==> src/rtl/fifo_burst_reader.sv <==
// Burst reader: pops a programmed number of words from a first-word-fall-through
// FIFO and presents them on a registered valid/ready stream with last/done marking.
module fifo_burst_reader #(
  parameter int DATA_WIDTH = 16,
  parameter int LEN_WIDTH  = 8
) (
  input  logic                  clk,
  input  logic                  rst_n,
  input  logic                  start,
  input  logic [LEN_WIDTH-1:0]  burst_len,
  output logic                  busy,
  output logic                  done,
  input  logic                  fifo_empty,
  input  logic [DATA_WIDTH-1:0] fifo_rd_data,
  output logic                  fifo_rd_en,
  output logic                  m_valid,
  output logic [DATA_WIDTH-1:0] m_data,
  output logic                  m_last,
  input  logic                  m_ready
);

  typedef enum logic [1:0] {
    IDLE = 2'd0,
    RUN  = 2'd1,
    DONE = 2'd2
  } state_e;

  state_e                state_q, state_d;
  logic [LEN_WIDTH-1:0]  cnt_q, cnt_d;
  logic                  m_valid_q, m_valid_d;
  logic                  m_last_q, m_last_d;
  logic [DATA_WIDTH-1:0] m_data_q, m_data_d;
  logic                  pop;
  logic                  accept;

  assign accept = m_valid_q && m_ready;

  always_comb begin
    state_d   = state_q;
    cnt_d     = cnt_q;
    m_valid_d = m_valid_q;
    m_last_d  = m_last_q;
    m_data_d  = m_data_q;
    pop       = 1'b0;
    done      = 1'b0;
    busy      = (state_q != IDLE);

    case (state_q)
      IDLE: begin
        if (start) begin
          cnt_d   = burst_len;
          state_d = (burst_len != '0) ? RUN : DONE;
        end
      end
      RUN: begin
        // Pop only when the output register is free or being drained this cycle.
        pop = !fifo_empty && (cnt_q != '0) && (!m_valid_q || m_ready);
        if (accept && m_last_q) begin
          state_d = DONE;
        end
      end
      DONE: begin
        done    = 1'b1;
        state_d = IDLE;
      end
      default: state_d = IDLE;
    endcase

    if (pop) begin
      m_data_d  = fifo_rd_data;
      m_valid_d = 1'b1;
      m_last_d  = (cnt_q == LEN_WIDTH'(1));
      cnt_d     = cnt_q - LEN_WIDTH'(1);
    end else if (m_ready) begin
      m_valid_d = 1'b0;
      m_last_d  = 1'b0;
    end
  end

  always_ff @(posedge clk or negedge rst_n) begin
    if (!rst_n) begin
      state_q   <= IDLE;
      cnt_q     <= '0;
      m_valid_q <= 1'b0;
      m_last_q  <= 1'b0;
      m_data_q  <= '0;
    end else begin
      state_q   <= state_d;
      cnt_q     <= cnt_d;
      m_valid_q <= m_valid_d;
      m_last_q  <= m_last_d;
      m_data_q  <= m_data_d;
    end
  end

  assign fifo_rd_en = pop;
  assign m_valid    = m_valid_q;
  assign m_last     = m_last_q;
  assign m_data     = m_data_q;

endmodule

==> config.mk <==
export PLATFORM = asap7
export DESIGN_NAME = fifo_burst_reader
export DESIGN_NICKNAME = d
export VERILOG_FILES = /design/src/rtl/fifo_burst_reader.sv
export SDC_FILE = /design/constraint.sdc
export NUM_CORES = 1
export LEC_CHECK = 0
export BUFFER_PORTS_ARGS = -buffer_cell BUFx2_ASAP7_75t_R
export CAP_MARGIN = 20
export CORE_UTILIZATION = 45
export CORNER = BC
export DETAILED_ROUTE_END_ITERATION = 12
export GPL_TIMING_DRIVEN = 0
export HOLD_SLACK_MARGIN = 12.0
export PLACE_DENSITY = 0.77
export SYNTH_ARGS = -nofsm -noshare
export SYNTH_HDL_FRONTEND = slang
export SYNTH_SLANG_ARGS = --single-unit
==> constraint.sdc <==
# times in ps, capacitances in fF
create_clock -name clk -period 520 [get_ports clk]
set_input_delay 52 -clock clk [delete_from_list [all_inputs] [get_ports clk]]
set_output_delay 52 -clock clk [all_outputs]
set_load 2 [all_outputs]
==> impl_metrics.yaml, run 1 <==
run_status:
  status: "finished clean"
synth:
  ys_seq_elements: 28
  syn_area_per_cell_sq_um: 0.140
  synthTopCellsByArea: "DFFASRHQNx1 45%, AND3x1 7.4%, AO21x2 7.3%, INVx1 5.5%, BUFx6f 2.5%"
  ys_seq_area_share_pct: 44.8
  synth_flop_cell: "DFFASRHQNx1"
  yosys.area.top_type: "DFFASRHQNx1"
  synthTopCellsByCount: "30 x INVx1, 28 x DFFASRHQNx1, 20 x AND3x1"
  yosys.area_share.xor_xnor_pct: 0
  synth_fa_ha_area_share_pct: 0
  synth_top_area_share_pct: 44.8
  syn_inst: 169
  yosys_warnings: 1
  yosysUniqueCellTypes: 32
  synthSimpleGateAreaFrac_pct: 24.3
  yosysMostFrequentCell: "INVx1"
  synthArstFlopShare_pct: 100
  synth_comb_area_leader: "simple AND/OR/NAND/NOR gates"
  syn_area_sq_um: 23.7
  synth_compound_area_share_pct: 17.3
timing:
  finalSetupTns_ps: 0
  drv_slew: 0
  setup_viol: 0
  skew_ps: 4.43
  hold_viol: 0
  rsz0062_at_grt: "false"
  max_freq_ghz: 3.72
  min_period_ps: 269
  tightest_slew_ps: 95.8
  finalCritPeriodShare_pct: 51.7
  relSlewSlack_pct: 70.1
die:
  die_x_microns: 9.25
  dieArea_sq_um: 85.6
  rows: 26
  ios: 50
  die_h_microns: 9.25
  placeableCoreArea_sq_um: 50.4
  initial_core_util_pct: 47.0
pwr:
  ir_drop_uv: 2720
  total_power_uw: 335
  power.leakage_uw: 0.0154
  power_density_nw_per_um2: 11100
clock_network:
  postCtsSetupRepairBufs: 0
  cts_made_buffers: 3
  cts_sinks: 28
  cts_htree_levels: 1
  cts-root-buf: "BUFx2"
  hold_buffers: 0
  cts_tree: "done"
  clock_path_buffers: 2
  post_cts_resized: 0
  clk_latency_ps: 39
  clk_pin_slew_ps: 37
finish:
  area_growth_pct: 27.7
  final_nets: 279
  drive_gt1_share_pct: 39.8
  antenna_cells: 0
routing:
  post-route-drc-count: 0
  via_count: 1830
  dr.pass1.iters: 3
  wl_microns: 476
  vias_per_cell: 6.08
  ant_nets: 0
  wl_per_cell_microns: 1.58
  first_iter_violations: 52
job:
  cap_violations: 0
global_routing:
  grt_pass1_wl_microns: 787
  grt_usage_pct: 6.94
  grt_pass1_vias: 1764
  grt_overflow: 0
  grt_start_max_net_pins: 29
setup_path:
  cp.arrival_ps: 217
  path_class: "register to primary output"
  worst_ep_required_time_ps: 468
  critPathCaptureType: "primary output"
  worst-path-max-fanout: 10
  critPathLaunchType: "register"
placed_design:
  dpl.hpwl_microns: 362
  globalplace.congestion: 0.525
  numPortBuffers: 49
min_path:
  hold_path_class: "input port to asynchronous set/reset pin"
==> sequential cells by signal (all words and copies together), names as in the netlist <==
name,flops
cnt_q,8
m_data,16
m_last,1
m_valid,1
state_q,2
==> per-stage QoR <==
step / cell area [sq um] / std cells / utilization [%] / hold WS [ps] / setup WS (ps)
CTS: 30.2 / 301 / 60.0 / 21.9 / 253
detailed placement: 29.9 / 297 / 59.4 / 49.5 / 301
global placement: 29.9 / 297 / 59.4 / 49.5 / 301
global route: 30.2 / 301 / 60.0 / 21.4 / 244
finish: 30.2 / 301 / 60.0 / 18.3 / 251
floorplan: 24.9 / 196 / - / 35.1 / 324
==> cells by family after synthesis <==
| kind of cell | after synthesis |
|---|---|
| flops | 28 |
| compound gates | 37 |
| buf+inv | 44 |
| other cells | 1 |
| simple gates | 59 |
==> metal layers <==
metal	global-route usage [%]	routed length, microns	vias to the layer above
M1	-	-	709
M2	15.1	185	972
M3	13.7	224	123
M4	2.74	46	26
M5	2.37	20	0
M6	0	0	0
M7	0	0	-
==> worst paths after layout <==
path	startpoint	to	slack (ps)	cells after the start
worst max-delay path	cnt_q[5]	fifo_rd_en	251	6
min in group clk	burst_len[7]	cnt_q[7]	25	3
worst min register to register	m_data[12]	m_data[12]	51	2
worst min-delay path	rst_n	cnt_q[7]	18	1
max in group asynchronous	rst_n	cnt_q[4]	474	1
worst max register to register	cnt_q[5]	cnt_q[0]	335	5
==> placed cells by master, fill, tap and decap left out, types with 2 or more instances in the layout <==
cell type / n
NAND2x1: 6
TIEHIx1: 28
OAI21x1: 2
AND4x1: 3
OA211x2: 3
DFFASRHQNx1: 28
BUFx4f: 3
INVx1: 30
NAND3x1: 2
AOI211x1: 2
OR2x2: 3
OR5x1: 4
AO32x1: 5
NAND2x2: 2
BUFx12f: 2
AO21x2: 17
BUFx3: 2
AND4x2: 2
AO21x1: 5
NOR2x1: 3
OR4x1: 4
BUFx2: 53
AND3x1: 20
AND5x1: 2
BUFx6f: 4
OR3x1: 3
AND2x2: 5
==> critical path: stages, from the launching register on <==
cell	delay, ps
DFFASRHQNx1	60
AND4x1	39
NAND2x2	18
NAND2x2	14
BUFx3	20
INVx1	7
BUFx2	16
==> final cells by class <==
class | instances | area, sq um
Tie cell | 28 | 1.22
Multi-Input combinational cell | 96 | 9.86
Clock inverter | 1 | 0.0729
Buffer | 12 | 1.71
Sequential cell | 28 | 10.6
Timing Repair Buffer | 49 | 3.57
Inverter | 32 | 1.46
Clock buffer | 3 | 0.219
Fill cell | 317 | 20.2
Tap cell | 52 | 1.52
==> power breakdown <==
| part | internal, uW | switching [uW] | total, uW |
|---|---|---|---|
| registers | 112 | 16.8 | 129 |
| clock network | 9.19 | 26.4 | 35.6 |
| logic | 88.1 | 82.6 | 171 |
Note: power is estimated with default switching activity, not from simulation.
==> inputs of run 2 (changes only) <==
--- a/config.mk
+++ b/config.mk
@@ -5,6 +5,7 @@
 export SDC_FILE = /design/constraint.sdc
 export NUM_CORES = 1
 export LEC_CHECK = 0
+export ABC_AREA = 1
 export BUFFER_PORTS_ARGS = -buffer_cell BUFx2_ASAP7_75t_R
 export CAP_MARGIN = 20
 export CORE_UTILIZATION = 45
==> constraint.sdc (replaced) <==
# times in ps, capacitances in fF
create_clock -name clk -period 280 [get_ports clk]
set_input_delay 28 -clock clk [delete_from_list [all_inputs] [get_ports clk]]
set_output_delay 28 -clock clk [all_outputs]
set_load 2 [all_outputs]
==> run 2 against run 1 <==
Power rose to 2.8 times the previous value. Flip-flop and latch count stayed put. Clock power increased by 81%. Register-to-register slack got worse by 280 ps. Cell count increased by 18%.
==> impl_metrics.yaml, run 2 <==
timing:
  finalSetupTns_ps: 0
  tightest_slew_ps: 87.3
  finalCritPeriodShare_pct: 92.3
  relSlewSlack_pct: 72.7
  min_period_ps: 258
  max_freq_ghz: 3.87
  skew_ps: 4.68
  rsz0062_at_grt: "false"
  drv_slew: 0
  setup_viol: 0
  hold_viol: 0
global_routing:
  grt_busiest_layer: "M3"
  grt_pass1_wl_microns: 805
  grt_start_max_net_pins: 28
  gr-usage-m2_pct: 13.9
  grt_usage_pct: 7.08
  use_m3_pct: 14.9
  grt_overflow: 0
  use_m4_pct: 2.58
  grt_pass1_vias: 1900
synth:
  ys_seq_area_share_pct: 43.8
  synthTopCellsByCount: "35 x INVx1, 32 x NAND2x1, 28 x DFFASRHQNx1"
  synthTopCellsByArea: "DFFASRHQNx1 44%, NAND2x1 12%, OA21x2 7.6%, INVx1 6.3%, NOR2x1 4.7%"
  ys_seq_elements: 28
  synth_top_area_share_pct: 43.8
  synth_flop_cell: "DFFASRHQNx1"
  yosys.area.top_type: "DFFASRHQNx1"
  syn_area_sq_um: 24.2
  syn_area_per_cell_sq_um: 0.135
  yosys_warnings: 1
  yosysMostFrequentCell: "INVx1"
  yosysUniqueCellTypes: 21
  syn_inst: 180
  synthArstFlopShare_pct: 100
setup_path:
  worst-path-buf-inv: 2
  cp_common_cell: "NAND2x2"
  critPathCaptureType: "primary output"
  worst_ep_required_time_ps: 252
  worst-path-max-fanout: 10
  slowest_delay_ps: 67
  crit_slowest_cell: "DFFASRHQNx1"
  cp_top_family: "simple AND/OR/NAND/NOR gates"
  critPathLaunchType: "register"
  path_class: "register to primary output"
  path_cells: "NAND2x2, NOR2x2, NAND2x2, NAND2x2, INVx2, BUFx2"
  cp.arrival_ps: 230
placed_design:
  globalplace.congestion: 0.490
  dpl.hpwl_microns: 345
  numPortBuffers: 49
pwr:
  power.leakage_uw: 0.0169
  power_density_nw_per_um2: 27900
  ir_drop_uv: 5930
clock_network:
  cts_tree: "done"
  cts-root-buf: "BUFx2"
  cts_htree_levels: 1
  clk_pin_slew_ps: 38
  clk_latency_ps: 40
  clock_path_buffers: 2
  post_cts_resized: 0
  cts_sinks: 28
  cts_made_buffers: 3
finish:
  largest_reg_flops: 16
  final_nets: 334
  layout_commonest_cell: "BUFx2"
  area_growth_pct: 40.3
  drive_gt1_share_pct: 43.4
  nFillCells: 281
  antenna_cells: 0
  layout_common_cells: "97 x BUFx2, 35 x INVx1, 32 x NAND2x1"
  postLayoutCoreUtil_pct: 66.4
die:
  placeableCoreArea_sq_um: 51.2
  die_x_microns: 9.34
  rows: 26
  ios: 50
  dieArea_sq_um: 87.1
  initial_core_util_pct: 47.3
  die_h_microns: 9.34
job:
  cap_violations: 0
routing:
  via_count: 1931
  wl_microns: 486
  dr.pass1.iters: 4
  post-route-drc-count: 0
  wl_per_cell_microns: 1.37
  ant_nets: 0
  first_iter_violations: 51
  vias_per_cell: 5.42
min_path:
  hold_path_class: "input port to register"
run_status:
  status: "finished clean"
-- run 2: logic make-up (layout without fill, tap and decap cells) --
group	Yosys count	in the layout	synth area share (%)
xor+xnor	4	4	2.65
flops	28	28	43.8
simple gates	64	64	25.3
other cells	1	28	0.181
buf+inv	41	138	8.79
compound gates	42	42	19.3
-- run 2: layer usage --
metal | share of wire, % | vias to the layer above | wire length, microns
M7 | 0 | - | 0
M6 | 0 | 0 | 0
M5 | 5.6 | 0 | 27
M4 | 7.8 | 31 | 38
M3 | 51 | 90 | 246
M2 | 36 | 1033 | 173
M1 | - | 777 | -
-- run 2: layout make-up --
| type | count | area [sq um] | share of cell area [%] |
|---|---|---|---|
| clock buffer | 3 | 0.219 | 0.644 |
| tie | 28 | 1.22 | 3.60 |
| clock inverter | 1 | 0.0729 | 0.215 |
| sequential | 28 | 10.6 | 31.2 |
| inverter | 36 | 1.59 | 4.68 |
| multi-input combinational | 110 | 11.4 | 33.6 |
| timing repair buffer | 93 | 6.78 | 19.9 |
| buffer | 5 | 0.539 | 1.59 |
| tap | 52 | 1.52 | 4.46 |
-- run 2: worst paths after layout --
path,startpoint,endpoint,slack [ps],cells after the start
worst min-delay path,fifo_rd_data[9],m_data[9],12,3
worst max-delay path,cnt_q[0],fifo_rd_en,22,6
worst min register to register,m_valid,m_valid,43,1
worst max register to register,cnt_q[0],m_data[11],52,7
max in group asynchronous,rst_n,state_q[0],213,5
min in group asynchronous,rst_n,m_data[9],24,5
-- run 2: tightest hold or removal path: cells and delay by family --
kind                   cells  cell delay [ps]
AOI/OAI and AO/OA          1               16
buffers and inverters      2               22
-- run 2: report_power, final --
part	total, uW	internal (uW)	switching, uW
Sequential	339	265	74.3
Clock	64.4	17.0	47.4
Combinational	546	261	285
Total	949	543	407
-- run 2: timing repair --
item | 4_1_cts | 5_1_grt
endpoints found under the hold margin | 52 | 1
hold buffers | 43 | 1
setup buffers | 0 | 0
-- run 2: stage by stage --
stage | total power [uW] | hold slack (ps) | setup WS [ps] | instances | instance area [sq um]
after floorplan | 768 | 11.1 | 75.9 | 207 | 25.4
after global placement | 870 | 40.1 | 62.5 | 308 | 30.5
after detailed placement | 876 | 40.8 | 61.8 | 308 | 30.5
after CTS | 952 | 12.5 | 23.0 | 355 | 33.9
after global routing | 984 | 12.3 | 13.8 | 356 | 34.0
final | 949 | 12.1 | 21.6 | 356 | 34.0
